The PDK used here is ASAP7 with modified .lib files: the timing, capacitance and power values were changed, while the .lef, .gds and wire RC files are unchanged. All results below are for the modified .lib, and differ from what the original PDK gives.

### src/rtl/mem_arb_pkg.sv
// Shared types for the CPU/loader memory arbiter: FSM states, access owner,
// and the loader wait-counter width with its saturating increment.
package mem_arb_pkg;

    typedef enum logic [1:0] {
        IDLE   = 2'd0,
        ACCESS = 2'd1,
        RESP   = 2'd2
    } state_e;

    typedef enum logic {
        OWN_CPU = 1'b0,
        OWN_LD  = 1'b1
    } owner_e;

    localparam int              WAIT_W   = 8;
    localparam logic [WAIT_W-1:0] WAIT_MAX = '1;

    function automatic logic [WAIT_W-1:0] sat_inc(input logic [WAIT_W-1:0] v);
        return (v == WAIT_MAX) ? v : v + 1'b1;
    endfunction

endpackage

### src/rtl/mem_arbiter_pick.sv
// Combinational winner selection between CPU and loader.
// MEM_ARB_RR_EN selects round-robin; otherwise fixed CPU priority with a loader starvation override.
module arb_pick
    import mem_arb_pkg::*;
#(
    parameter int STARVE_LIMIT = 8
) (
    input  logic              cpu_req,
    input  logic              ld_req,
`ifdef MEM_ARB_RR_EN
    input  owner_e            last_owner,
`else
    input  logic [WAIT_W-1:0] wait_cnt,
`endif
    output logic              gnt_vld,
    output owner_e            gnt_owner
);

`ifndef MEM_ARB_RR_EN
    localparam logic [WAIT_W-1:0] LIMIT = WAIT_W'(STARVE_LIMIT);
    logic starved;
    assign starved = (wait_cnt >= LIMIT);
`endif

    always_comb begin
        gnt_vld   = cpu_req | ld_req;
        gnt_owner = OWN_CPU;
`ifdef MEM_ARB_RR_EN
        // On a tie the side that did not win last time goes next.
        if (ld_req && (!cpu_req || last_owner == OWN_CPU))
            gnt_owner = OWN_LD;
`else
        if (ld_req && (starved || !cpu_req))
            gnt_owner = OWN_LD;
`endif
    end

endmodule

### src/rtl/mem_arbiter.sv
// Two-requester (CPU, loader) arbiter in front of a single-port synchronous memory.
// Define MEM_ARB_RR_EN for round-robin instead of fixed priority with starvation override.
module mem_arbiter
    import mem_arb_pkg::*;
#(
    parameter int WIDTH        = 32,
    parameter int ADDR_WIDTH   = 10,
    parameter int STARVE_LIMIT = 8
) (
    input  logic                  clk,
    input  logic                  rst,
    input  logic                  cpu_req,
    input  logic                  cpu_we,
    input  logic [ADDR_WIDTH-1:0] cpu_addr,
    input  logic [WIDTH-1:0]      cpu_wdata,
    output logic                  cpu_gnt,
    output logic                  cpu_rvalid,
    output logic [WIDTH-1:0]      cpu_rdata,
    output logic                  cpu_stall,
    input  logic                  ld_req,
    input  logic                  ld_we,
    input  logic [ADDR_WIDTH-1:0] ld_addr,
    input  logic [WIDTH-1:0]      ld_wdata,
    output logic                  ld_gnt,
    output logic                  ld_rvalid,
    output logic [WIDTH-1:0]      ld_rdata,
    input  logic                  ld_lock,
    output logic                  mem_en,
    output logic                  mem_we,
    output logic [ADDR_WIDTH-1:0] mem_addr,
    output logic [WIDTH-1:0]      mem_wdata,
    input  logic [WIDTH-1:0]      mem_rdata
);

    state_e                state_q, state_d;
    owner_e                owner_q, owner_d;
    logic                  we_q, we_d;
    logic [ADDR_WIDTH-1:0] addr_q, addr_d;
    logic [WIDTH-1:0]      wdata_q, wdata_d;
    logic [WIDTH-1:0]      cpu_rdata_q, cpu_rdata_d;
    logic [WIDTH-1:0]      ld_rdata_q, ld_rdata_d;

    logic   arb_cycle;
    logic   cpu_elig;
    logic   pick_vld;
    owner_e pick_owner;

`ifdef MEM_ARB_RR_EN
    owner_e last_q, last_d;
`else
    logic [WAIT_W-1:0] wait_q, wait_d;
`endif

    // The lock only masks new CPU requests; an access already latched completes.
    assign cpu_elig  = cpu_req & ~ld_lock;
    assign arb_cycle = (state_q != ACCESS);

    arb_pick #(
        .STARVE_LIMIT(STARVE_LIMIT)
    ) u_pick (
        .cpu_req   (cpu_elig),
        .ld_req    (ld_req),
`ifdef MEM_ARB_RR_EN
        .last_owner(last_q),
`else
        .wait_cnt  (wait_q),
`endif
        .gnt_vld   (pick_vld),
        .gnt_owner (pick_owner)
    );

    always_ff @(posedge clk or negedge rst) begin
        if (!rst) state_q <= IDLE;
        else      state_q <= state_d;
    end

    always_comb begin
        state_d = state_q;
        case (state_q)
            IDLE, RESP: state_d = pick_vld ? ACCESS : IDLE;
            ACCESS:     state_d = RESP;
            default:    state_d = IDLE;
        endcase
    end

    always_comb begin
        cpu_gnt    = 1'b0;
        ld_gnt     = 1'b0;
        cpu_rvalid = 1'b0;
        ld_rvalid  = 1'b0;
        mem_en     = 1'b0;
        mem_we     = 1'b0;
        case (state_q)
            ACCESS: begin
                mem_en  = 1'b1;
                mem_we  = we_q;
                cpu_gnt = (owner_q == OWN_CPU);
                ld_gnt  = (owner_q == OWN_LD);
            end
            RESP: begin
                cpu_rvalid = (owner_q == OWN_CPU);
                ld_rvalid  = (owner_q == OWN_LD);
            end
            default: ;
        endcase
    end

    assign mem_addr  = addr_q;
    assign mem_wdata = wdata_q;
    assign cpu_stall = cpu_req & ~cpu_gnt;
    assign cpu_rdata = cpu_rvalid ? mem_rdata : cpu_rdata_q;
    assign ld_rdata  = ld_rvalid  ? mem_rdata : ld_rdata_q;

    // Winner's request fields are captured at the arbitration edge.
    always_comb begin
        owner_d     = owner_q;
        we_d        = we_q;
        addr_d      = addr_q;
        wdata_d     = wdata_q;
        cpu_rdata_d = cpu_rvalid ? mem_rdata : cpu_rdata_q;
        ld_rdata_d  = ld_rvalid  ? mem_rdata : ld_rdata_q;
        if (arb_cycle && pick_vld) begin
            owner_d = pick_owner;
            if (pick_owner == OWN_LD) begin
                we_d    = ld_we;
                addr_d  = ld_addr;
                wdata_d = ld_wdata;
            end else begin
                we_d    = cpu_we;
                addr_d  = cpu_addr;
                wdata_d = cpu_wdata;
            end
        end
    end

    always_ff @(posedge clk or negedge rst) begin
        if (!rst) begin
            owner_q     <= OWN_CPU;
            we_q        <= 1'b0;
            addr_q      <= '0;
            wdata_q     <= '0;
            cpu_rdata_q <= '0;
            ld_rdata_q  <= '0;
        end else begin
            owner_q     <= owner_d;
            we_q        <= we_d;
            addr_q      <= addr_d;
            wdata_q     <= wdata_d;
            cpu_rdata_q <= cpu_rdata_d;
            ld_rdata_q  <= ld_rdata_d;
        end
    end

`ifdef MEM_ARB_RR_EN
    // Reset value of OWN_LD makes the CPU win the first tie.
    always_comb begin
        last_d = last_q;
        if (arb_cycle && pick_vld) last_d = pick_owner;
    end

    always_ff @(posedge clk or negedge rst) begin
        if (!rst) last_q <= OWN_LD;
        else      last_q <= last_d;
    end
`else
    always_comb begin
        wait_d = wait_q;
        if (arb_cycle && pick_vld) begin
            if (pick_owner == OWN_LD) wait_d = '0;
            else if (ld_req)          wait_d = sat_inc(wait_q);
        end
    end

    always_ff @(posedge clk or negedge rst) begin
        if (!rst) wait_q <= '0;
        else      wait_q <= wait_d;
    end
`endif

endmodule

### config.mk
export PLATFORM = asap7
export DESIGN_NAME = mem_arbiter
export DESIGN_NICKNAME = d
export VERILOG_FILES = /design/src/rtl/mem_arb_pkg.sv /design/src/rtl/mem_arbiter_pick.sv /design/src/rtl/mem_arbiter.sv
export SDC_FILE = /design/constraint.sdc
export NUM_CORES = 1
export LEC_CHECK = 0
export BC_NLDM_LIB_FILES = /design/modified/asap7sc7p5t_AO_RVT_FF_nldm_211120.lib /design/modified/asap7sc7p5t_INVBUF_RVT_FF_nldm_220122.lib /design/modified/asap7sc7p5t_OA_RVT_FF_nldm_211120.lib /design/modified/asap7sc7p5t_SIMPLE_RVT_FF_nldm_211120.lib /design/modified/asap7sc7p5t_SEQ_RVT_FF_nldm_220123.lib
export BUFFER_PORTS_ARGS = -buffer_cell BUFx2_ASAP7_75t_R
export CAP_MARGIN = 20
export CORE_MARGIN = 1
export CORE_UTILIZATION = 50
export CORNER = BC
export CTS_CLUSTER_DIAMETER = 40
export DETAILED_ROUTE_END_ITERATION = 16
export HOLD_SLACK_MARGIN = 8.0
export MAX_ROUTING_LAYER = M5
export PLACE_DENSITY = 0.85
export SKIP_CTS_REPAIR_TIMING = 1
export SLEW_MARGIN = 20
export SYNTH_ARGS = -nofsm -noshare
export SYNTH_HDL_FRONTEND = slang
export SYNTH_SLANG_ARGS = --single-unit
### constraint.sdc
# times in ps, capacitances in fF
create_clock -name clk -period 230 [get_ports clk]
set_input_delay 11.5 -clock clk [delete_from_list [all_inputs] [get_ports clk]]
set_output_delay 11.5 -clock clk [all_outputs]
set_load 2 [all_outputs]
### asap7_excerpts/config.mk
# Excerpt of asap7/config.mk
# The design's config.mk overrides what is set with ?=.
export DONT_USE_CELLS          = *x1p*_ASAP7* *xp*_ASAP7*
export DONT_USE_CELLS          += SDF* ICG*
export IO_PLACER_H             ?= M4
export IO_PLACER_V             ?= M5
export PLACE_DENSITY ?= 0.60
export MIN_ROUTING_LAYER       ?= M2
export MIN_CLK_ROUTING_LAYER   ?= M4
export MAX_ROUTING_LAYER       ?= M7
### asap7_excerpts/tech.lef
# Excerpt of asap7/lef/asap7_tech_1x_201209.lef
LAYER M2
  TYPE ROUTING ;
  DIRECTION HORIZONTAL ;
  WIDTH 0.018 ;
  PITCH 0.045 0.036 ;
END M2
LAYER M3
  TYPE ROUTING ;
  DIRECTION VERTICAL ;
  PITCH 0.036 ;
  WIDTH 0.018 ;
END M3
LAYER M4
  TYPE ROUTING ;
  DIRECTION HORIZONTAL ;
  PITCH 0.048 ;
  WIDTH 0.024 ;
END M4
LAYER M5
  TYPE ROUTING ;
  DIRECTION VERTICAL ;
  PITCH 0.048 ;
  WIDTH 0.024 ;
END M5
LAYER M6
  TYPE ROUTING ;
  DIRECTION HORIZONTAL ;
  PITCH 0.064 ;
  WIDTH 0.032 ;
END M6
LAYER M7
  TYPE ROUTING ;
  DIRECTION VERTICAL ;
  PITCH 0.064 ;
  WIDTH 0.032 ;
  TYPE ROUTING ;
  DIRECTION VERTICAL ;
END M7
# Excerpt of asap7/lef/asap7sc7p5t_28_R_1x_220121a.lef
SITE asap7sc7p5t
  CLASS CORE ;
  SIZE 0.054 BY 0.270 ;
END asap7sc7p5t
### asap7_excerpts/setRC.tcl
# Excerpt of asap7/setRC.tcl
# kohm/um and fF/um, for estimates until the routed wires are extracted.
set_layer_rc -layer M2 -resistance 4.62311E-02 -capacitance 1.84542E-01
set_layer_rc -layer M3 -resistance 3.63251E-02 -capacitance 1.53955E-01
set_layer_rc -layer M4 -resistance 2.03083E-02 -capacitance 1.89434E-01
set_layer_rc -layer M5 -resistance 1.93005E-02 -capacitance 1.71593E-01
set_layer_rc -layer M6 -resistance 1.18619E-02 -capacitance 1.76146E-01
set_layer_rc -layer M7 -resistance 1.25311E-02 -capacitance 1.47030E-01
set_wire_rc -signal -resistance 3.23151E-02 -capacitance 1.73323E-01
set_wire_rc -clock -resistance 5.13971E-02 -capacitance 1.44549E-01
### asap7_excerpts/modified/cells.lib
/* Modified .lib (not the original ASAP7 values) */
/* Excerpt of the modified library that the flow read. Cells: for some kinds of gate, the type with
   the most total area after synthesis (run 1). It also covers part of the worst setup path after
   synthesis (run 1). Delay tables are given for some arcs of that path, cut to the rows and columns
   near its slews and loads. The other tables are samples, cut to their first index points. Units
   and nominal conditions, the same in each file, are given once. Everything else is left out. */
/* /design/modified/asap7sc7p5t_AO_RVT_FF_nldm_211120.lib (modified) */
library (asap7sc7p5t_AO_RVT_FF_nldm_211120) {
  delay_model : table_lookup;
  capacitive_load_unit (1,ff);
  leakage_power_unit : "1pW";
  time_unit : "1ps";
  voltage_unit : "1V";
  nom_voltage : 0.77;
  lu_table_template (delay_template_7x7_x1) {
    variable_1 : input_net_transition;
    variable_2 : total_output_net_capacitance;
  }
  cell (AO21x1_ASAP7_75t_R) {
    area : 0.08748;
    pin (Y) {
      direction : output;
      function : "(A1 * A2) + (B)";
      max_capacitance : 46.08;
      timing () {
        related_pin : "A1";
        timing_sense : positive_unate;
        timing_type : combinational;
        cell_fall (delay_template_7x7_x1) {
          index_1 ("10, 20");
          index_2 ("0.72, 1.44, 2.88, 5.76");
          values ( \
            "14.6471, 16.677, 20.1998, 26.6436", \
            "17.3221, 19.3686, 22.898, 29.3469" \
          );
        }
      }
    }
    pin (A1) {
      direction : input;
      capacitance : 0.601408;
    }
    pin (A2) {
      direction : input;
      capacitance : 0.615148;
    }
    pin (B) {
      direction : input;
      capacitance : 0.615429;
    }
  }
  cell (AOI22x1_ASAP7_75t_R) {
    area : 0.1458;
    leakage_power () {
      value : 179.146;
    }
    pin (Y) {
      direction : output;
      function : "(!A1 * !B1) + (!A1 * !B2) + (!A2 * !B1) + (!A2 * !B2)";
      max_capacitance : 46.08;
    }
    pin (A1) {
      direction : input;
      capacitance : 1.16294;
    }
    pin (A2) {
      direction : input;
      capacitance : 1.29491;
    }
    pin (B1) {
      direction : input;
      capacitance : 1.07009;
    }
    pin (B2) {
      direction : input;
      capacitance : 1.2111;
    }
  }
}
/* /design/modified/asap7sc7p5t_INVBUF_RVT_FF_nldm_220122.lib (modified) */
library (asap7sc7p5t_INVBUF_RVT_FF_nldm_211120) {
  lu_table_template (delay_template_7x7_x1) {
    variable_1 : input_net_transition;
    variable_2 : total_output_net_capacitance;
  }
  cell (BUFx2_ASAP7_75t_R) {
    area : 0.0729;
    leakage_power () {
      value : 70.4527;
    }
    pin (Y) {
      direction : output;
      function : "A";
      max_capacitance : 92.16;
    }
    pin (A) {
      direction : input;
      capacitance : 0.744384;
    }
  }
  cell (BUFx6f_ASAP7_75t_R) {
    area : 0.1458;
    pin (Y) {
      direction : output;
      function : "A";
      max_capacitance : 184.32;
      timing () {
        related_pin : "A";
        timing_sense : positive_unate;
        timing_type : combinational;
        cell_fall (delay_template_7x7_x1) {
          index_1 ("5, 10, 20");
          index_2 ("5.76, 11.52");
          values ( \
            "13.293, 16.0337", \
            "14.9841, 17.745", \
            "18.0847, 20.795" \
          );
        }
      }
    }
    pin (A) {
      direction : input;
      capacitance : 1.71978;
    }
  }
  cell (INVx1_ASAP7_75t_R) {
    area : 0.04374;
    leakage_power () {
      value : 49.5766;
    }
    pin (Y) {
      direction : output;
      function : "!A";
      max_capacitance : 46.08;
    }
    pin (A) {
      direction : input;
      capacitance : 0.656367;
    }
  }
  cell (INVx3_ASAP7_75t_R) {
    area : 0.0729;
    pin (Y) {
      direction : output;
      function : "!A";
      max_capacitance : 92.16;
      timing () {
        related_pin : "A";
        timing_sense : negative_unate;
        timing_type : combinational;
        cell_fall (delay_template_7x7_x1) {
          index_1 ("20, 40, 80");
          index_2 ("1.44, 2.88, 5.76");
          values ( \
            "9.14862, 12.4379, 17.4698", \
            "11.3513, 15.6687, 22.4428", \
            "13.8342, 19.5939, 28.6646" \
          );
        }
      }
    }
    pin (A) {
      direction : input;
      capacitance : 1.88107;
    }
  }
}
/* /design/modified/asap7sc7p5t_OA_RVT_FF_nldm_211120.lib (modified) */
library (asap7sc7p5t_OA_RVT_FF_nldm_211120) {
  lu_table_template (delay_template_7x7_x1) {
    variable_1 : input_net_transition;
    variable_2 : total_output_net_capacitance;
  }
  power_lut_template (power_template_7x7_x1) {
    variable_1 : input_transition_time;
    variable_2 : total_output_net_capacitance;
  }
  cell (OA21x2_ASAP7_75t_R) {
    area : 0.10206;
    leakage_power () {
      value : 177.589;
    }
    pin (Y) {
      direction : output;
      function : "(A1 * B) + (A2 * B)";
      max_capacitance : 92.16;
      timing () {
        related_pin : "A1";
        timing_sense : positive_unate;
        timing_type : combinational;
        cell_rise (delay_template_7x7_x1) {
          index_1 ("5, 10");
          index_2 ("1.44, 2.88, 5.76");
          values ( \
            "14.2021, 16.5, 20.436", \
            "15.5291, 17.8276, 21.7606" \
          );
        }
      }
      internal_power () {
        related_pin : "B";
        when : "(!A1 * A2)";
        rise_power (power_template_7x7_x1) {
          index_1 ("5, 10, 20");
          index_2 ("1.44, 2.88, 5.76");
          values ( \
            "0.291852, 0.305358, 0.320409", \
            "0.283921, 0.296531, 0.312382", \
            "0.277529, 0.286552, 0.292111" \
          );
        }
      }
    }
    pin (A1) {
      direction : input;
      capacitance : 0.840966;
    }
    pin (A2) {
      direction : input;
      capacitance : 0.881946;
    }
    pin (B) {
      direction : input;
      capacitance : 0.865397;
    }
  }
}
/* /design/modified/asap7sc7p5t_SIMPLE_RVT_FF_nldm_211120.lib (modified) */
library (asap7sc7p5t_SIMPLE_RVT_FF_nldm_250407) {
  lu_table_template (delay_template_7x7) {
    variable_1 : input_net_transition;
    variable_2 : total_output_net_capacitance;
  }
  power_lut_template (power_template_7x7) {
    variable_1 : input_transition_time;
    variable_2 : total_output_net_capacitance;
  }
  cell (AND2x2_ASAP7_75t_R) {
    area : 0.08748;
    cell_leakage_power : 84.0783;
    leakage_power () {
      value : 84.0783;
    }
    pin (Y) {
      direction : output;
      function : "(A * B)";
      max_capacitance : 92.16;
      timing () {
        related_pin : "A";
        timing_sense : positive_unate;
        timing_type : combinational;
        cell_rise (delay_template_7x7) {
          index_1 ("5, 10");
          index_2 ("1.44, 2.88, 5.76");
          values ( \
            "14.0734, 16.4832, 20.6401", \
            "15.0128, 17.4203, 21.5717" \
          );
        }
      }
    }
    pin (A) {
      direction : input;
      capacitance : 0.531595;
    }
    pin (B) {
      direction : input;
      capacitance : 0.54239;
    }
  }
  cell (NAND2x1_ASAP7_75t_R) {
    area : 0.08748;
    cell_leakage_power : 103.692;
    leakage_power () {
      value : 103.692;
    }
    pin (Y) {
      direction : output;
      function : "(!A) + (!B)";
      max_capacitance : 46.08;
      timing () {
        related_pin : "A";
        timing_sense : negative_unate;
        timing_type : combinational;
        cell_rise (delay_template_7x7) {
          index_1 ("5, 10");
          index_2 ("0.72, 1.44");
          values ( \
            "7.98759, 10.0499", \
            "9.6758, 11.7504" \
          );
        }
      }
      internal_power () {
        related_pin : "B";
        rise_power (power_template_7x7) {
          index_1 ("5, 10, 20");
          index_2 ("0.72, 1.44");
          values ( \
            "0.303021, 0.3313", \
            "0.276373, 0.300908", \
            "0.266952, 0.28163" \
          );
        }
      }
    }
    pin (A) {
      direction : input;
      capacitance : 1.15451;
    }
    pin (B) {
      direction : input;
      capacitance : 1.15619;
    }
  }
  cell (NOR2x1_ASAP7_75t_R) {
    area : 0.08748;
    cell_leakage_power : 34.8634;
    leakage_power () {
      value : 34.8634;
    }
    pin (Y) {
      direction : output;
      function : "(!A * !B)";
      max_capacitance : 46.08;
      timing () {
        related_pin : "A";
        timing_sense : negative_unate;
        timing_type : combinational;
        cell_rise (delay_template_7x7) {
          index_1 ("5, 10");
          index_2 ("0.72, 1.44, 2.88");
          values ( \
            "6.52121, 8.33682, 11.8879", \
            "7.69256, 9.56612, 13.135" \
          );
        }
      }
    }
    pin (A) {
      direction : input;
      capacitance : 1.1657;
    }
    pin (B) {
      direction : input;
      capacitance : 1.18148;
    }
  }
  cell (OR3x1_ASAP7_75t_R) {
    area : 0.08748;
    cell_leakage_power : 87.368;
    leakage_power () {
      value : 87.368;
    }
    pin (Y) {
      direction : output;
      function : "(A) + (B) + (C)";
      max_capacitance : 46.08;
    }
    pin (A) {
      direction : input;
      capacitance : 0.764823;
    }
    pin (B) {
      direction : input;
      capacitance : 0.717429;
    }
    pin (C) {
      direction : input;
      capacitance : 0.756134;
    }
  }
  cell (OR5x1_ASAP7_75t_R) {
    area : 0.11664;
    pin (Y) {
      direction : output;
      function : "(A) + (B) + (C) + (D) + (E)";
      max_capacitance : 46.08;
      timing () {
        related_pin : "E";
        timing_sense : positive_unate;
        timing_type : combinational;
        cell_fall (delay_template_7x7) {
          index_1 ("5, 10, 20");
          index_2 ("0.72, 1.44, 2.88");
          values ( \
            "44.4267, 48.9036, 56.1673", \
            "45.6049, 50.0707, 57.3498", \
            "47.6556, 52.1249, 59.3939" \
          );
        }
      }
    }
    pin (A) {
      direction : input;
      capacitance : 0.663788;
    }
    pin (B) {
      direction : input;
      capacitance : 0.611299;
    }
    pin (C) {
      direction : input;
      capacitance : 0.608955;
    }
    pin (D) {
      direction : input;
      capacitance : 0.60943;
    }
    pin (E) {
      direction : input;
      capacitance : 0.657129;
    }
  }
  cell (TIEHIx1_ASAP7_75t_R) {
    area : 0.04374;
    cell_leakage_power : 1.02052;
    leakage_power () {
      value : 1.02052;
    }
    pin (H) {
      direction : output;
      function : "1";
    }
  }
  cell (XOR2x2_ASAP7_75t_R) {
    area : 0.16038;
    cell_leakage_power : 134.062;
    leakage_power () {
      value : 134.062;
    }
    pin (Y) {
      direction : output;
      function : "(A * !B) + (!A * B)";
      max_capacitance : 92.16;
      timing () {
        related_pin : "A";
        timing_sense : non_unate;
        timing_type : combinational;
        cell_rise (delay_template_7x7) {
          index_1 ("5, 10");
          index_2 ("1.44, 2.88");
          values ( \
            "22.7668, 25.3148", \
            "24.2129, 26.765" \
          );
        }
      }
    }
    pin (A) {
      direction : input;
      capacitance : 1.01574;
    }
    pin (B) {
      direction : input;
      capacitance : 1.10337;
    }
  }
}
/* /design/modified/asap7sc7p5t_SEQ_RVT_FF_nldm_220123.lib (modified) */
library (asap7sc7p5t_SEQ_RVT_FF_nldm_220123) {
  lu_table_template (delay_template_7x7) {
    variable_1 : input_net_transition;
    variable_2 : total_output_net_capacitance;
  }
  power_lut_template (passive_power_template_7x1) {
    variable_1 : input_transition_time;
  }
  cell (DFFASRHQNx1_ASAP7_75t_R) {
    area : 0.37908;
    leakage_power () {
      value : 173.511;
    }
    pin (QN) {
      direction : output;
      function : "IQN";
      max_capacitance : 46.08;
      timing () {
        related_pin : "CLK";
        timing_sense : non_unate;
        timing_type : rising_edge;
        cell_rise (delay_template_7x7) {
          index_1 ("5, 10, 20");
          index_2 ("1.44, 2.88");
          values ( \
            "36.833, 42.1379", \
            "38.2209, 43.5284", \
            "40.6854, 45.9924" \
          );
        }
      }
    }
    pin (CLK) {
      direction : input;
      capacitance : 0.568562;
      internal_power () {
        when : "(!D * !RESETN * !SETN * !QN)";
        rise_power (passive_power_template_7x1) {
          index_1 ("5, 10");
          values ( \
            "0.471645, 0.464821" \
          );
        }
      }
    }
    pin (D) {
      direction : input;
      capacitance : 0.704475;
    }
    pin (RESETN) {
      direction : input;
      capacitance : 0.907287;
    }
    pin (SETN) {
      direction : input;
      capacitance : 1.31584;
    }
    ff (IQN,IQNN) {
      clear : "!SETN";
      clocked_on : "CLK";
      next_state : "!D";
      preset : "!RESETN";
    }
  }
}
The following results are with the modified .lib, not the original.
* Yosys cells after proc, flatten, opt, wreduce, memory -nomap -nowiden
Cells that the tools add are included.
** Operators by class
- Magnitude comparators :: 1
- Muxes and demuxes :: 17
- Add/sub/neg operators :: 1
- Bitwise operators :: 6
- Reduce and logical (&&, ||, !) cells :: 8
- Eq/ne operators :: 5
** Operators by type and width (count)
- two-way mux 32 bit :: 3
- two-way mux 8 bit :: 3
- two-way mux 10 bit :: 1
- two-way mux 1 bit :: 9
- adder 8 x 1 -> 8 bit, second input constant :: 1
- equality test 8 bit, second input constant :: 1
- greater-or-equal comparator 8 x 4 -> 1 bit, second input constant :: 1
- one-hot mux 2 bit (2 select lines) :: 1
- inverter 1 bit :: 3
- AND reduction 3 bit :: 1
- bitwise AND 1 bit :: 2
- equality test 2 x 1 -> 1 bit, second input constant :: 1
- equality test 2 bit, second input constant :: 1
- logical AND 1 bit :: 2
- logical NOT 2 bit :: 1
- != test 2 x 1 -> 1 bit, second input constant :: 1
- != test 2 bit, second input constant :: 1
- nonzero test 2 bit :: 1
- OR reduction 2 bit :: 1
- logical NOT 1 bit :: 1
- logical OR 1 bit :: 1
- OR 1 bit :: 1
** Word-level totals
- Bits of input ports :: 123
- Logic and storage cells :: 46
- Flip-flop bits (word level) :: 118
- Output and inout port bits :: 113

* Depth between registers and ports, before layout
Gate-level depths: netlist (run 1).
- Depth after elaboration :: 8
- Mapped depth :: 7
- Mapped depth without buffers :: 5

* Cells and area by module
From an unflattened synthesis (run 1), not the netlist that was laid out.
** Unflattened totals
- Cells, all modules :: 563
- Area, all modules :: 83.019 um2
** By module, submodules not included
- mem_arbiter :: area an instance 82.567 um2, sequential area each 44.731 um2, times used 1, cells an instance 559
- arb_pick :: area an instance 0.452 um2, sequential area each 0.000 um2, times used 1, cells an instance 4

* Least setup slack after synthesis (run 1)
Ideal clock, no wire load.
- Kind :: register -> register
- Start point :: register state_q[0]
- End point :: register wait_q[7]
- Data arrival time :: 200.2 ps
- Period minus slack after synthesis :: 214.1 ps
- Buffers on the path :: 1
- Setup slack :: 15.9 ps
- Stages on the path, launching flop included :: 7
- Library setup time :: 13.9 ps
- Required time :: 216.1 ps
- Cell sequence :: DFFASRHQNx1 -> INVx3 -> AO21x1 -> BUFx6f -> OR5x1 -> OR4x1 -> AOI21x1
** Between the ends
- Word-level cells in the longest chain between the ends :: 3
** Ends and longest elaborated chain
- start: declaration :: RTL line mem_arbiter.sv:35 : state_e state_q, state_d;
- start signal: assignment :: RTL line mem_arbiter.sv:74 : else state_q <= state_d;
- != test 2 x 1 -> 1 bit :: RTL line mem_arbiter.sv:56 : assign arb_cycle = (state_q != ACCESS);
- logical AND 1 bit :: RTL line mem_arbiter.sv:168 : if (arb_cycle && pick_vld) begin
- AND reduction 3 bit (no source line)
- end signal: assignment :: RTL line mem_arbiter.sv:176 : else wait_q <= wait_d;
- end: declaration :: RTL line mem_arbiter.sv:51 : logic [WAIT_W-1:0] wait_q, wait_d;
No other way between the ends.
A chain may end at the register's enable or synchronous reset.

* Final worst setup path (run 1)
- Start point :: register state_q[0]
- End point :: output port ld_rdata[14]
** Between the ends
- Word-level cells in the longest chain between the ends :: 3
** Ends and longest elaborated chain
- equality test 2 bit :: RTL line mem_arbiter.sv:93 : case (state_q)
- two-way mux 1 bit :: RTL line mem_arbiter.sv:93
- two-way mux 32 bit
- end: declaration :: RTL line mem_arbiter.sv:26 : output logic [WIDTH-1:0] ld_rdata,
No other way between the ends.

* Use of the excerpt's cells after synthesis (run 1)
** Cells by type
- DFFASRHQNx1 :: count 118, area 44.731 um2
- NAND2x1 :: count 108, area 9.448 um2
- OA21x2 :: count 68, area 6.940 um2
- AOI22x1 :: count 43, area 6.269 um2
- BUFx2 :: count 32, area 2.333 um2
- INVx1 :: count 48, area 2.100 um2
- AND2x2 :: count 4, area 0.350 um2
- AO21x1 :: count 4, area 0.350 um2
- XOR2x2 :: count 2, area 0.321 um2
- NOR2x1 :: count 3, area 0.262 um2
- OR3x1 :: count 3, area 0.262 um2
- BUFx6f :: count 1, area 0.146 um2
- INVx3 :: count 2, area 0.146 um2
- OR5x1 :: count 1, area 0.117 um2
- TIEHIx1 :: count 1, area 0.044 um2
- types not in the excerpt (5) :: count 55, area 6.269 um2
- total :: count 493, area 80.088 um2

* Worst setup path after synthesis (run 1), arc by arc
Ideal clock, no wire load.
** Launch
- Kind :: register -> register
- Launch clock arrival :: 0.0 ps
** Arc by arc
- DFFASRHQNx1 :: arc CLK->QN, edge in and out rise->rise, slew at the input 0.0 ps, fanout 2, output load 2.75 fF, cell delay 40.3 ps, output arrival 40.3 ps
- INVx3 :: arc A->Y, edge in and out rise->fall, slew at the input 24.2 ps, fanout 6, output load 4.47 fF, cell delay 16.1 ps, output arrival 56.3 ps
- AO21x1 :: arc A1->Y, edge in and out fall->fall, slew at the input 19.6 ps, fanout 1, output load 1.72 fF, cell delay 19.9 ps, output arrival 76.3 ps
- BUFx6f :: arc A->Y, edge in and out fall->fall, slew at the input 11.5 ps, fanout 7, output load 6.34 fF, cell delay 15.7 ps, output arrival 92.0 ps
- OR5x1 :: arc E->Y, edge in and out fall->fall, slew at the input 8.9 ps, fanout 3, output load 2.68 fF, cell delay 56.1 ps, output arrival 148.0 ps
- OR4x1 :: arc D->Y, edge in and out fall->fall, slew at the input 30.6 ps, fanout 1, output load 1.06 fF, cell delay 42.9 ps, output arrival 190.9 ps
- AOI21x1 :: arc A2->Y, edge in and out fall->rise, slew at the input 16.8 ps, fanout 1, output load 0.70 fF, cell delay 9.3 ps, output arrival 200.2 ps
** At the end point
- Data arrival time :: 200.2 ps
- Required time :: 216.1 ps
- Setup slack :: 15.9 ps

The following results are with the modified .lib, not the original.
==> results of run 1 <==
==> critical path, stage by stage, from the launching register on <==
cell                     delay (ps)
DFFASRHQNx1_ASAP7_75t_R          44
INVx3_ASAP7_75t_R                17
OR3x2_ASAP7_75t_R                40
BUFx6f_ASAP7_75t_R               21
BUFx10_ASAP7_75t_R               22
NAND2x1_ASAP7_75t_R              12
OA21x2_ASAP7_75t_R               18
BUFx2_ASAP7_75t_R                16
==> sequential cells by signal, summed over array words and instances, names as in the netlist <==
name and flops:
wait_q 8, we_q 1, cpu_rdata_q 32, mem_wdata 32, state_q 2, mem_addr 10
owner_q 1, ld_rdata_q 32
==> area by class of cell <==
| cell class | instances | area (um2) | area share, % |
|---|---|---|---|
| tie | 118 | 5.161 | 4.005 |
| multi-input combinational | 291 | 32.48 | 25.21 |
| clock inverter | 9 | 0.4374 | 0.3394 |
| inverter | 50 | 2.289 | 1.776 |
| timing repair buffer | 465 | 36.71 | 28.49 |
| sequential | 118 | 44.73 | 34.71 |
| tap | 92 | 2.683 | 2.082 |
| clock buffer | 23 | 4.359 | 3.383 |
==> power by group <==
group | total (W) | internal (W) | leakage [nW] | switching (W)
combinational | 0.00214 | 0.00134 | 53.3 | 0.000795
sequential | 0.00182 | 0.00160 | 12.9 | 0.000216
clock | 0.00126 | 0.000906 | 3.60 | 0.000352
total | 0.00521 | 0.00385 | 69.8 | 0.00136
==> path summary, 6_finish.rpt <==
path,from,endpoint,cells past startpoint
worst max-delay path,state_q[0],ld_rdata[14],7
worst min-delay path,ld_wdata[29],mem_wdata[29],3
worst max register to register,state_q[0],mem_wdata[16],7
worst min register to register,mem_wdata[0],mem_wdata[0],1
max in group asynchronous,rst,mem_wdata[25],5
min in group asynchronous,rst,mem_addr[2],6
==> layout by cell type (no fill, tap or decap), drive strengths merged <==
cell	instances
OR5	1
AO21	4
AOI21	47
OA21	68
AND2	4
AND3	4
AOI22	43
BUF	488
OR4	1
OAI21	2
INV	59
XOR2	2
AND4	1
NAND2	108
DFFASRHQN	118
TIEHI	118
OR3	3
NOR2	3
==> stage by stage <==
stage	hold slack [ps]	util [%]	cells	total power (W)
final	-39.88	82.46	1166	0.005210
after global routing	-42.45	82.46	1166	0.005305
after CTS	-42.20	69.80	952	0.004658
after detailed placement	29.26	66.73	920	0.003416
after global placement	28.87	66.73	920	0.003392
after floorplan	-3.882	-	610	0.002756
==> cells by family after synthesis <==
group                  synth area share [%]
AND/OR/NAND/NOR                       13.73
AO/OA/AOI/OAI                         24.07
other                               0.05461
XOR/XNOR                             0.4005
flip-flops                            55.85
buffers and inverters                 5.898
==> layer usage <==
| layer | global-route usage (%) | vias to the layer above | share of wire (%) |
|---|---|---|---|
| M7 | - | - | 0 |
| M2 | 24.08 | 3889 | 31 |
| M5 | 4.092 | 0 | 4.0 |
| M1 | - | 2645 | - |
| M3 | 19.34 | 766 | 49 |
| M4 | 5.602 | 125 | 16 |
| M6 | - | 0 | 0 |
==> flow_results.xml, run 1 <==
<?xml version="1.0" encoding="UTF-8"?>
<metrics>
  <group name="status">
    <metric name="run_status" unit="">finished with violations</metric>
    <metric name="failed_checks" unit="">hold timing, setup timing</metric>
  </group>
  <group name="placement">
    <metric name="placement.cell_area" unit="um2">104.3</metric>
    <metric name="dp_hpwl" unit="um">1450</metric>
    <metric name="placement.setup.worst_slack" unit="ps">18.02</metric>
    <metric name="port_buffers" unit="">235</metric>
    <metric name="gp_congestion" unit="">0.6312</metric>
  </group>
  <group name="logic_synthesis">
    <metric name="synth.top_cells.by_count" unit="">DFFASRHQNx1_ASAP7_75t_R, NAND2x1_ASAP7_75t_R, OA21x2_ASAP7_75t_R, INVx1_ASAP7_75t_R, AOI21x1_ASAP7_75t_R</metric>
    <metric name="yosysMostFrequentCell" unit="">DFFASRHQNx1_ASAP7_75t_R</metric>
    <metric name="synth_top_area_cell" unit="">DFFASRHQNx1_ASAP7_75t_R</metric>
    <metric name="yosys.area.top_type_share" unit="%">55.85</metric>
    <metric name="ys_seq_area_share" unit="%">55.85</metric>
    <metric name="synthesis.instances" unit="">493</metric>
    <metric name="synth_top_cells_by_area" unit="">DFFASRHQNx1_ASAP7_75t_R, NAND2x1_ASAP7_75t_R, OA21x2_ASAP7_75t_R</metric>
    <metric name="yosys_register_bits" unit="">118</metric>
    <metric name="synth.yosys.warnings" unit="">1</metric>
    <metric name="cell_area_after_synthesis" unit="um2">80.09</metric>
    <metric name="synth.distinct_cells" unit="">20</metric>
    <metric name="synth.avg_cell_area" unit="um2">0.1625</metric>
    <metric name="asyncSetResetFlopFracSynth" unit="%">100.0</metric>
    <metric name="synthFlopType" unit="">DFFASRHQNx1_ASAP7_75t_R</metric>
  </group>
  <group name="floorplanning">
    <metric name="area_of_the_core_region" unit="um2">156.3</metric>
    <metric name="initial_core_utilization" unit="%">51.25</metric>
    <metric name="top_level_ports" unit="">236</metric>
    <metric name="dieWidth" unit="um">14.66</metric>
    <metric name="die_area" unit="um2">214.8</metric>
    <metric name="number_of_core_rows" unit="">46</metric>
    <metric name="fp.dieH" unit="um">14.66</metric>
  </group>
  <group name="timing">
    <metric name="finalCriticalPeriod" unit="ps">274.3</metric>
    <metric name="achievable-frequency" unit="MHz">3646</metric>
    <metric name="hold_ws" unit="ps">-39.88</metric>
    <metric name="setup_viol" unit="">66</metric>
    <metric name="slew_viol_final" unit="">0</metric>
    <metric name="timing.final.crit_share" unit="%">119.3</metric>
    <metric name="finalWorstSetupSlack" unit="ps">-44.28</metric>
    <metric name="grt_setup_unrepaired" unit="">yes</metric>
    <metric name="max_slew_margin" unit="%">42.81</metric>
    <metric name="tightest_slew" unit="ps">183.0</metric>
    <metric name="timing.setup.tns" unit="ps">-2559</metric>
    <metric name="finalClockSkew" unit="ps">3.627</metric>
    <metric name="hold_violations" unit="">67</metric>
  </group>
  <group name="layout">
    <metric name="number_of_fillers_in_the_final_layout" unit="">532</metric>
    <metric name="drive_gt1_share" unit="%">55.96</metric>
    <metric name="fin_area" unit="um2">128.9</metric>
    <metric name="area_delta_synth_final" unit="%">60.90</metric>
    <metric name="nets" unit="">1184</metric>
    <metric name="antenna-diode-count" unit="">0</metric>
  </group>
  <group name="power_and_ir_drop">
    <metric name="vdd_drop_max" unit="uV">12840</metric>
    <metric name="power_density_normalized_to_cell_area" unit="nW/um2">40430</metric>
    <metric name="power_leakage" unit="nW">69.79</metric>
  </group>
  <group name="route">
    <metric name="detailroute.wirelength.m4" unit="um">402</metric>
    <metric name="detailedRoute.firstIterationViolations" unit="">253</metric>
    <metric name="post_drt_via_cell_ratio" unit="">6.368</metric>
    <metric name="first_pass_iters" unit="">4</metric>
    <metric name="wl_per_cell" unit="um">2.111</metric>
    <metric name="routed-wl-m3" unit="um">1206</metric>
    <metric name="postRouteAntennaNets" unit="">0</metric>
    <metric name="drc_violation_count_after_routing" unit="">0</metric>
    <metric name="vias" unit="">7425</metric>
    <metric name="wirelength_m2" unit="um">754</metric>
    <metric name="drt-total-wl" unit="um">2462</metric>
  </group>
  <group name="setup_path">
    <metric name="startpoint_type" unit="">register</metric>
    <metric name="req_time_crit_path" unit="ps">219</metric>
    <metric name="worst-r2r-setup-slack" unit="ps">11</metric>
    <metric name="cp_data_arrival_time" unit="ps">263</metric>
    <metric name="cp_max_fo" unit="">8</metric>
    <metric name="type_of_the_worst_setup_path" unit="">register to primary output</metric>
    <metric name="critical_path.endpoint_type" unit="">primary output</metric>
  </group>
  <group name="grt">
    <metric name="first_pass_grt_wire_length" unit="um">2899</metric>
    <metric name="grt_use_total" unit="%">13.91</metric>
    <metric name="number_of_global_route_vias_before_repair" unit="">5922</metric>
    <metric name="grt_ovf" unit="">0</metric>
    <metric name="maximum_number_of_pins_on_one_net_before_global_route_repair" unit="">47</metric>
  </group>
  <group name="cts">
    <metric name="cts_tree" unit="">built</metric>
    <metric name="cts.root.buffer_cell" unit="">BUFx4_ASAP7_75t_R</metric>
    <metric name="clock-sinks" unit="">118</metric>
    <metric name="cts-root-to-sink-buffers" unit="">2</metric>
    <metric name="cts_buffers" unit="">17</metric>
    <metric name="clock_latency" unit="ps">67</metric>
    <metric name="cts.clk_slew.worst_paths" unit="ps">11</metric>
    <metric name="cts_htree_levels" unit="">4</metric>
  </group>
  <group name="job">
    <metric name="cap_viol_max_count" unit="">0</metric>
  </group>
  <group name="min_path">
    <metric name="timing.hold.worst.class" unit="">input port to register</metric>
  </group>
</metrics>
Power figures use the tool's default switching activity.
==> run 2: changes to the inputs <==
==> constraint.sdc (replaced) <==
# times in ps, capacitances in fF
create_clock -name clk -period 230 [get_ports clk]
set_input_delay 11.5 -clock clk [delete_from_list [all_inputs] [get_ports clk]]
set_output_delay 11.5 -clock clk [all_outputs]
set_load 0.5 [all_outputs]
The following results are with the modified .lib, not the original.
==> flow_results.xml, run 2 (synthesis gave the netlist of run 1 again) <==
<?xml version="1.0" encoding="UTF-8"?>
<metrics>
  <group name="layout">
    <metric name="layout_common_cells" unit="">BUFx2_ASAP7_75t_R, DFFASRHQNx1_ASAP7_75t_R, TIEHIx1_ASAP7_75t_R</metric>
    <metric name="area_delta_synth_final" unit="%">57.86</metric>
    <metric name="drive_gt1_share" unit="%">53.70</metric>
    <metric name="fin_area" unit="um2">126.4</metric>
    <metric name="most_common_cell_after_layout_fill_and_taps_aside" unit="">BUFx2_ASAP7_75t_R</metric>
    <metric name="antenna-diode-count" unit="">0</metric>
    <metric name="nets" unit="">1181</metric>
    <metric name="number_of_fillers_in_the_final_layout" unit="">581</metric>
  </group>
  <group name="timing">
    <metric name="finalCriticalPeriod" unit="ps">267.4</metric>
    <metric name="slew_viol_final" unit="">0</metric>
    <metric name="achievable-frequency" unit="MHz">3740</metric>
    <metric name="hold_violations" unit="">124</metric>
    <metric name="finalWorstSetupSlack" unit="ps">-37.40</metric>
    <metric name="tightest_slew" unit="ps">152.2</metric>
    <metric name="timing.final.crit_share" unit="%">116.3</metric>
    <metric name="grt_setup_unrepaired" unit="">yes</metric>
    <metric name="max_slew_margin" unit="%">52.43</metric>
    <metric name="setup_viol" unit="">66</metric>
    <metric name="finalClockSkew" unit="ps">3.751</metric>
    <metric name="timing.setup.tns" unit="ps">-2124</metric>
    <metric name="hold_ws" unit="ps">-39.38</metric>
  </group>
  <group name="cts">
    <metric name="clock_latency" unit="ps">67</metric>
    <metric name="cts.clk_slew.worst_paths" unit="ps">11</metric>
    <metric name="cts_tree" unit="">built</metric>
    <metric name="cts-root-to-sink-buffers" unit="">2</metric>
    <metric name="clock-sinks" unit="">118</metric>
    <metric name="cts_buffers" unit="">17</metric>
    <metric name="cts_htree_levels" unit="">4</metric>
    <metric name="cts.root.buffer_cell" unit="">BUFx4_ASAP7_75t_R</metric>
  </group>
  <group name="power_and_ir_drop">
    <metric name="vdd_drop_max" unit="uV">11830</metric>
    <metric name="seq_power_share" unit="%">36.6</metric>
    <metric name="combPwrFrac" unit="%">37.0</metric>
    <metric name="power_density_normalized_to_cell_area" unit="nW/um2">38480</metric>
    <metric name="p_int" unit="W">0.003731</metric>
    <metric name="sw_frac_of_total" unit="%">23.32</metric>
    <metric name="clkPwrFrac" unit="%">26.4</metric>
    <metric name="power_leakage" unit="nW">65.92</metric>
    <metric name="power.net_switching" unit="W">0.001134</metric>
  </group>
  <group name="floorplanning">
    <metric name="top_level_ports" unit="">236</metric>
    <metric name="fp.dieH" unit="um">14.66</metric>
    <metric name="area_of_the_core_region" unit="um2">156.3</metric>
    <metric name="initial_core_utilization" unit="%">51.25</metric>
    <metric name="dieWidth" unit="um">14.66</metric>
    <metric name="number_of_core_rows" unit="">46</metric>
    <metric name="die_area" unit="um2">214.8</metric>
  </group>
  <group name="setup_path">
    <metric name="type_of_the_worst_setup_path" unit="">register to primary output</metric>
    <metric name="cp_max_stage_cell" unit="">DFFASRHQNx1_ASAP7_75t_R</metric>
    <metric name="critical_path.endpoint_type" unit="">primary output</metric>
    <metric name="critical-path-max-stage-delay" unit="ps">44</metric>
    <metric name="startpoint_type" unit="">register</metric>
    <metric name="critPathMostFrequentCell" unit="">BUFx6f_ASAP7_75t_R</metric>
    <metric name="cp_max_fo" unit="">17</metric>
    <metric name="req_time_crit_path" unit="ps">219</metric>
    <metric name="cp_data_arrival_time" unit="ps">256</metric>
    <metric name="cells_traversed_along_the_worst_timing_path" unit="">INVx3 -&gt; OR3x2 -&gt; BUFx6f -&gt; BUFx6f -&gt; NAND2x1 -&gt; OA21x2 -&gt; BUFx2</metric>
  </group>
  <group name="placement">
    <metric name="gp_congestion" unit="">0.6609</metric>
    <metric name="dp_hpwl" unit="um">1435</metric>
    <metric name="placement.cell_area" unit="um2">104.5</metric>
    <metric name="port_buffers" unit="">235</metric>
  </group>
  <group name="grt">
    <metric name="grt_use_total" unit="%">13.74</metric>
    <metric name="first_pass_grt_wire_length" unit="um">2866</metric>
    <metric name="grt_ovf" unit="">0</metric>
    <metric name="number_of_global_route_vias_before_repair" unit="">5775</metric>
    <metric name="maximum_number_of_pins_on_one_net_before_global_route_repair" unit="">49</metric>
  </group>
  <group name="route">
    <metric name="postRouteAntennaNets" unit="">0</metric>
    <metric name="wl_per_cell" unit="um">1.992</metric>
    <metric name="vias" unit="">7314</metric>
    <metric name="first_pass_iters" unit="">4</metric>
    <metric name="detailedRoute.firstIterationViolations" unit="">200</metric>
    <metric name="drt-total-wl" unit="um">2313</metric>
    <metric name="post_drt_via_cell_ratio" unit="">6.300</metric>
    <metric name="drc_violation_count_after_routing" unit="">0</metric>
  </group>
  <group name="job">
    <metric name="cap_viol_max_count" unit="">0</metric>
  </group>
  <group name="min_path">
    <metric name="timing.hold.worst.class" unit="">input port to register</metric>
  </group>
  <group name="status">
    <metric name="run_status" unit="">finished with violations</metric>
    <metric name="failed_checks" unit="">hold timing, setup timing</metric>
  </group>
</metrics>
-- run 2: changes by cell type in the layout (fill, tap and decap cells not counted), sizes merged --
cell	delta
INV	-3
BUF	-2
-- run 2: layer usage --
| metal | vias up | wire, um | global-route usage (%) | share of wire (%) |
|---|---|---|---|---|
| M1 | 2637 | - | - | - |
| M2 | 3852 | 746 | 25.17 | 32 |
| M3 | 708 | 1126 | 18.03 | 49 |
| M4 | 117 | 332 | 5.100 | 14 |
| M5 | 0 | 108 | 4.422 | 4.7 |
| M6 | 0 | 0 | - | 0 |
| M7 | - | 0 | - | 0 |
-- run 2: final timing paths --
check / from / endpoint / slack, ps / cells past startpoint
max in group asynchronous: rst / wait_q[3] / 178 / 2
setup reg to reg: wait_q[4] / mem_wdata[2] / 11 / 6
setup / recovery: state_q[0] / ld_rdata[20] / -37 / 7
min in group asynchronous: rst / cpu_rdata_q[16] / -36 / 1
hold / removal: cpu_wdata[22] / mem_wdata[22] / -39 / 3
hold reg to reg: mem_addr[5] / mem_addr[5] / 35 / 1
-- run 2: layout make-up --
| class | instances | area (um2) | area share, % |
|---|---|---|---|
| tie cells | 118 | 5.161 | 4.083 |
| multi-input cells | 291 | 31.08 | 24.59 |
| inverters | 50 | 2.260 | 1.788 |
| repair buffers | 462 | 35.65 | 28.20 |
| clock inverters | 6 | 0.3208 | 0.2537 |
| flip-flops and latches | 118 | 44.73 | 35.38 |
| clock buffers | 24 | 4.534 | 3.587 |
| well taps | 92 | 2.683 | 2.122 |
-- run 2: worst max-delay path: cells and delay by family, from the launching register on --
kind,cells,cell delay [ps]
AO/OA/AOI/OAI,1,17
AND/OR/NAND/NOR,2,51
flip-flops,1,44
buffers and inverters,4,71
-- run 2: metrics by stage --
step                utilization [%]  power, W  setup WS [ps]  hold slack, ps  cells
global placement              66.90  0.003238          22.64           28.78    923
floorplan                         -  0.002600          15.93          -3.882    610
detailed placement            66.90  0.003259          18.94           29.13    923
global route                  80.90  0.004964         -44.35          -42.41   1161
CTS                           70.00  0.004531         -51.65          -44.32    953
finish                        80.90  0.004865         -37.40          -39.38   1161
-- run 2: power groups by stage --
stage	Sequential (W)	Combinational, W	Clock [W]
final	0.00178	0.00180	0.00128
after global routing	0.00179	0.00186	0.00132
after CTS	0.00176	0.00148	0.00129
after detailed placement	0.00178	0.00148	0
after global placement	0.00178	0.00146	0
after floorplan	0.00176	0.000835	0
==> run 3: changes to the inputs <==
==> constraint.sdc (replaced) <==
# times in ps, capacitances in fF
create_clock -name clk -period 230 [get_ports clk]
set_input_delay 46 -clock clk [delete_from_list [all_inputs] [get_ports clk]]
set_output_delay 46 -clock clk [all_outputs]
set_load 0.5 [all_outputs]
The following results are with the modified .lib, not the original.
==> flow_results.xml, run 3 (synthesis gave the netlist of run 1 again) <==
<?xml version="1.0" encoding="UTF-8"?>
<metrics>
  <group name="setup_path">
    <metric name="cp_max_fo" unit="">8</metric>
    <metric name="req_time_crit_path" unit="ps">184</metric>
    <metric name="cp_max_stage_cell" unit="">DFFASRHQNx1_ASAP7_75t_R</metric>
    <metric name="worst-r2r-setup-slack" unit="ps">-1</metric>
    <metric name="type_of_the_worst_setup_path" unit="">register to primary output</metric>
    <metric name="critical_path_buf_inv_count" unit="">4</metric>
    <metric name="reg2reg_to" unit="">mem_addr[0]</metric>
    <metric name="cells_traversed_along_the_worst_timing_path" unit="">INVx3 -&gt; OR3x2 -&gt; BUFx6f -&gt; BUFx12f -&gt; NAND2x2 -&gt; OA21x2 -&gt; BUFx3</metric>
    <metric name="cp_data_arrival_time" unit="ps">257</metric>
    <metric name="startpoint_type" unit="">register</metric>
    <metric name="critical-path-max-stage-delay" unit="ps">44</metric>
    <metric name="critical_path.endpoint_type" unit="">primary output</metric>
    <metric name="origin_of_the_critical_flop_to_flop_path" unit="">state_q[0]</metric>
    <metric name="critical-path-top-delay-family" unit="">buffers and inverters</metric>
    <metric name="worst-r2r-cell-count" unit="">7</metric>
  </group>
  <group name="placement">
    <metric name="port_buffers" unit="">235</metric>
    <metric name="gp_congestion" unit="">0.6466</metric>
    <metric name="placement.setup.worst_slack" unit="ps">1.961</metric>
    <metric name="dp_hpwl" unit="um">1424</metric>
  </group>
  <group name="floorplanning">
    <metric name="initial_core_utilization" unit="%">51.25</metric>
    <metric name="area_of_the_core_region" unit="um2">156.3</metric>
    <metric name="fp.dieH" unit="um">14.66</metric>
    <metric name="die_area" unit="um2">214.8</metric>
    <metric name="top_level_ports" unit="">236</metric>
    <metric name="dieWidth" unit="um">14.66</metric>
    <metric name="number_of_core_rows" unit="">46</metric>
  </group>
  <group name="cts">
    <metric name="cts.clk_slew.worst_paths" unit="ps">12</metric>
    <metric name="cts-root-to-sink-buffers" unit="">2</metric>
    <metric name="cts_buffers" unit="">17</metric>
    <metric name="cts.root.buffer_cell" unit="">BUFx4_ASAP7_75t_R</metric>
    <metric name="cts_htree_levels" unit="">4</metric>
    <metric name="cts_tree" unit="">built</metric>
    <metric name="clock-sinks" unit="">118</metric>
    <metric name="clock_latency" unit="ps">69</metric>
  </group>
  <group name="grt">
    <metric name="gr-usage-m2" unit="%">23.74</metric>
    <metric name="first_pass_grt_wire_length" unit="um">2858</metric>
    <metric name="maximum_number_of_pins_on_one_net_before_global_route_repair" unit="">44</metric>
    <metric name="globalRoute.busiestLayer" unit="">M2</metric>
    <metric name="grt_use_m3" unit="%">18.60</metric>
    <metric name="grt_use_total" unit="%">13.76</metric>
    <metric name="number_of_global_route_vias_before_repair" unit="">5774</metric>
    <metric name="grt_ovf" unit="">0</metric>
    <metric name="grt_use_m4" unit="%">6.328</metric>
  </group>
  <group name="route">
    <metric name="detailedRoute.firstIterationViolations" unit="">194</metric>
    <metric name="vias" unit="">7540</metric>
    <metric name="postRouteAntennaNets" unit="">0</metric>
    <metric name="first_pass_iters" unit="">4</metric>
    <metric name="post_drt_via_cell_ratio" unit="">6.478</metric>
    <metric name="drc_violation_count_after_routing" unit="">0</metric>
    <metric name="wl_per_cell" unit="um">2.127</metric>
    <metric name="drt-total-wl" unit="um">2476</metric>
  </group>
  <group name="timing">
    <metric name="finalCriticalPeriod" unit="ps">303.4</metric>
    <metric name="tightest_slew" unit="ps">125.5</metric>
    <metric name="finalClockSkew" unit="ps">4.559</metric>
    <metric name="hold_violations" unit="">7</metric>
    <metric name="hold_ws" unit="ps">-5.723</metric>
    <metric name="achievable-frequency" unit="MHz">3296</metric>
    <metric name="grt_setup_unrepaired" unit="">yes</metric>
    <metric name="slew_viol_final" unit="">0</metric>
    <metric name="timing.final.crit_share" unit="%">131.9</metric>
    <metric name="setup_viol" unit="">71</metric>
    <metric name="finalWorstSetupSlack" unit="ps">-73.38</metric>
    <metric name="max_slew_margin" unit="%">60.79</metric>
  </group>
  <group name="min_path">
    <metric name="worstHoldEndpoint" unit="">mem_addr[5]</metric>
    <metric name="timing.hold.worst.class" unit="">input port to register</metric>
    <metric name="worstHoldPathCells" unit="">3</metric>
    <metric name="hp-start" unit="">cpu_addr[5]</metric>
  </group>
  <group name="layout">
    <metric name="drive_gt1_share" unit="%">56.16</metric>
    <metric name="area_delta_synth_final" unit="%">60.84</metric>
    <metric name="antenna-diode-count" unit="">0</metric>
    <metric name="layout_common_cells" unit="">BUFx2_ASAP7_75t_R, DFFASRHQNx1_ASAP7_75t_R, TIEHIx1_ASAP7_75t_R</metric>
    <metric name="most_common_cell_after_layout_fill_and_taps_aside" unit="">BUFx2_ASAP7_75t_R</metric>
    <metric name="nets" unit="">1183</metric>
  </group>
  <group name="power_and_ir_drop">
    <metric name="power_density_normalized_to_cell_area" unit="nW/um2">38600</metric>
    <metric name="power_leakage" unit="nW">69.70</metric>
    <metric name="vdd_drop_max" unit="uV">11640</metric>
  </group>
  <group name="job">
    <metric name="cap_viol_max_count" unit="">0</metric>
  </group>
  <group name="status">
    <metric name="run_status" unit="">finished with violations</metric>
    <metric name="failed_checks" unit="">hold timing, setup timing</metric>
  </group>
</metrics>
run 3: changes by cell type in the layout (fill, tap and decap cells not counted), moves of 4 or more:
cell / change
BUFx3_ASAP7_75t_R: +9
INVx1_ASAP7_75t_R: -4
NAND2x2_ASAP7_75t_R: +21
NAND2x1_ASAP7_75t_R: -21
BUFx2_ASAP7_75t_R: -12
INVx4_ASAP7_75t_R: +5
run 3: through the flow:
step                power (W)  cells  setup TNS (ps)  utilization, %  instance area (um2)
floorplan            0.002600    610          -12.72               -                85.21
global placement     0.003243    922               0           67.03                104.7
detailed placement   0.003266    922               0           67.03                104.7
CTS                  0.004573    953           -4218           70.30                109.9
global route         0.005068   1164           -4986           82.43                128.8
finish               0.004973   1164           -4493           82.43                128.8
run 3: worst min-delay path, stage by stage:
cell and delay, ps:
BUFx2_ASAP7_75t_R 11, NAND2x1_ASAP7_75t_R 9, AOI22x1_ASAP7_75t_R 8
run 3: how the worst max path moves through the flow:
stage	from	to	slack, ps	cells past startpoint
after floorplan	owner_q	cpu_rdata[10]	-0.6	6
final	state_q[0]	cpu_rdata[13]	-73	7
after CTS	state_q[0]	cpu_rdata[14]	-70	6
after global routing	state_q[0]	ld_rdata[11]	-78	6
after global placement	owner_q	cpu_rdata[14]	5	6
after detailed placement	state_q[0]	ld_rdata[29]	2	6
run 3: layout make-up:
cell class                 instances  area, um2
clock buffer                      24      4.534
timing repair buffer             464      36.55
tie                              118      5.161
sequential                       118      44.73
fill                             529      27.45
inverter                          50      2.260
clock inverter                     7     0.5832
multi-input combinational        291      32.31
tap                               92      2.683
run 3: per-layer routing:
metal  vias up  wire [um]
M4         131        378
M1        2642          -
M3         813       1254
M5           0        106
M7           -          0
M6           0          0
M2        3954        736
run 3: power breakdown:
group | switching, W | total [W] | internal, W
clock | 0.000378 | 0.00133 | 0.000949
combinational | 0.000625 | 0.00184 | 0.00122
sequential | 0.000207 | 0.00181 | 0.00160
total | 0.00121 | 0.00497 | 0.00376
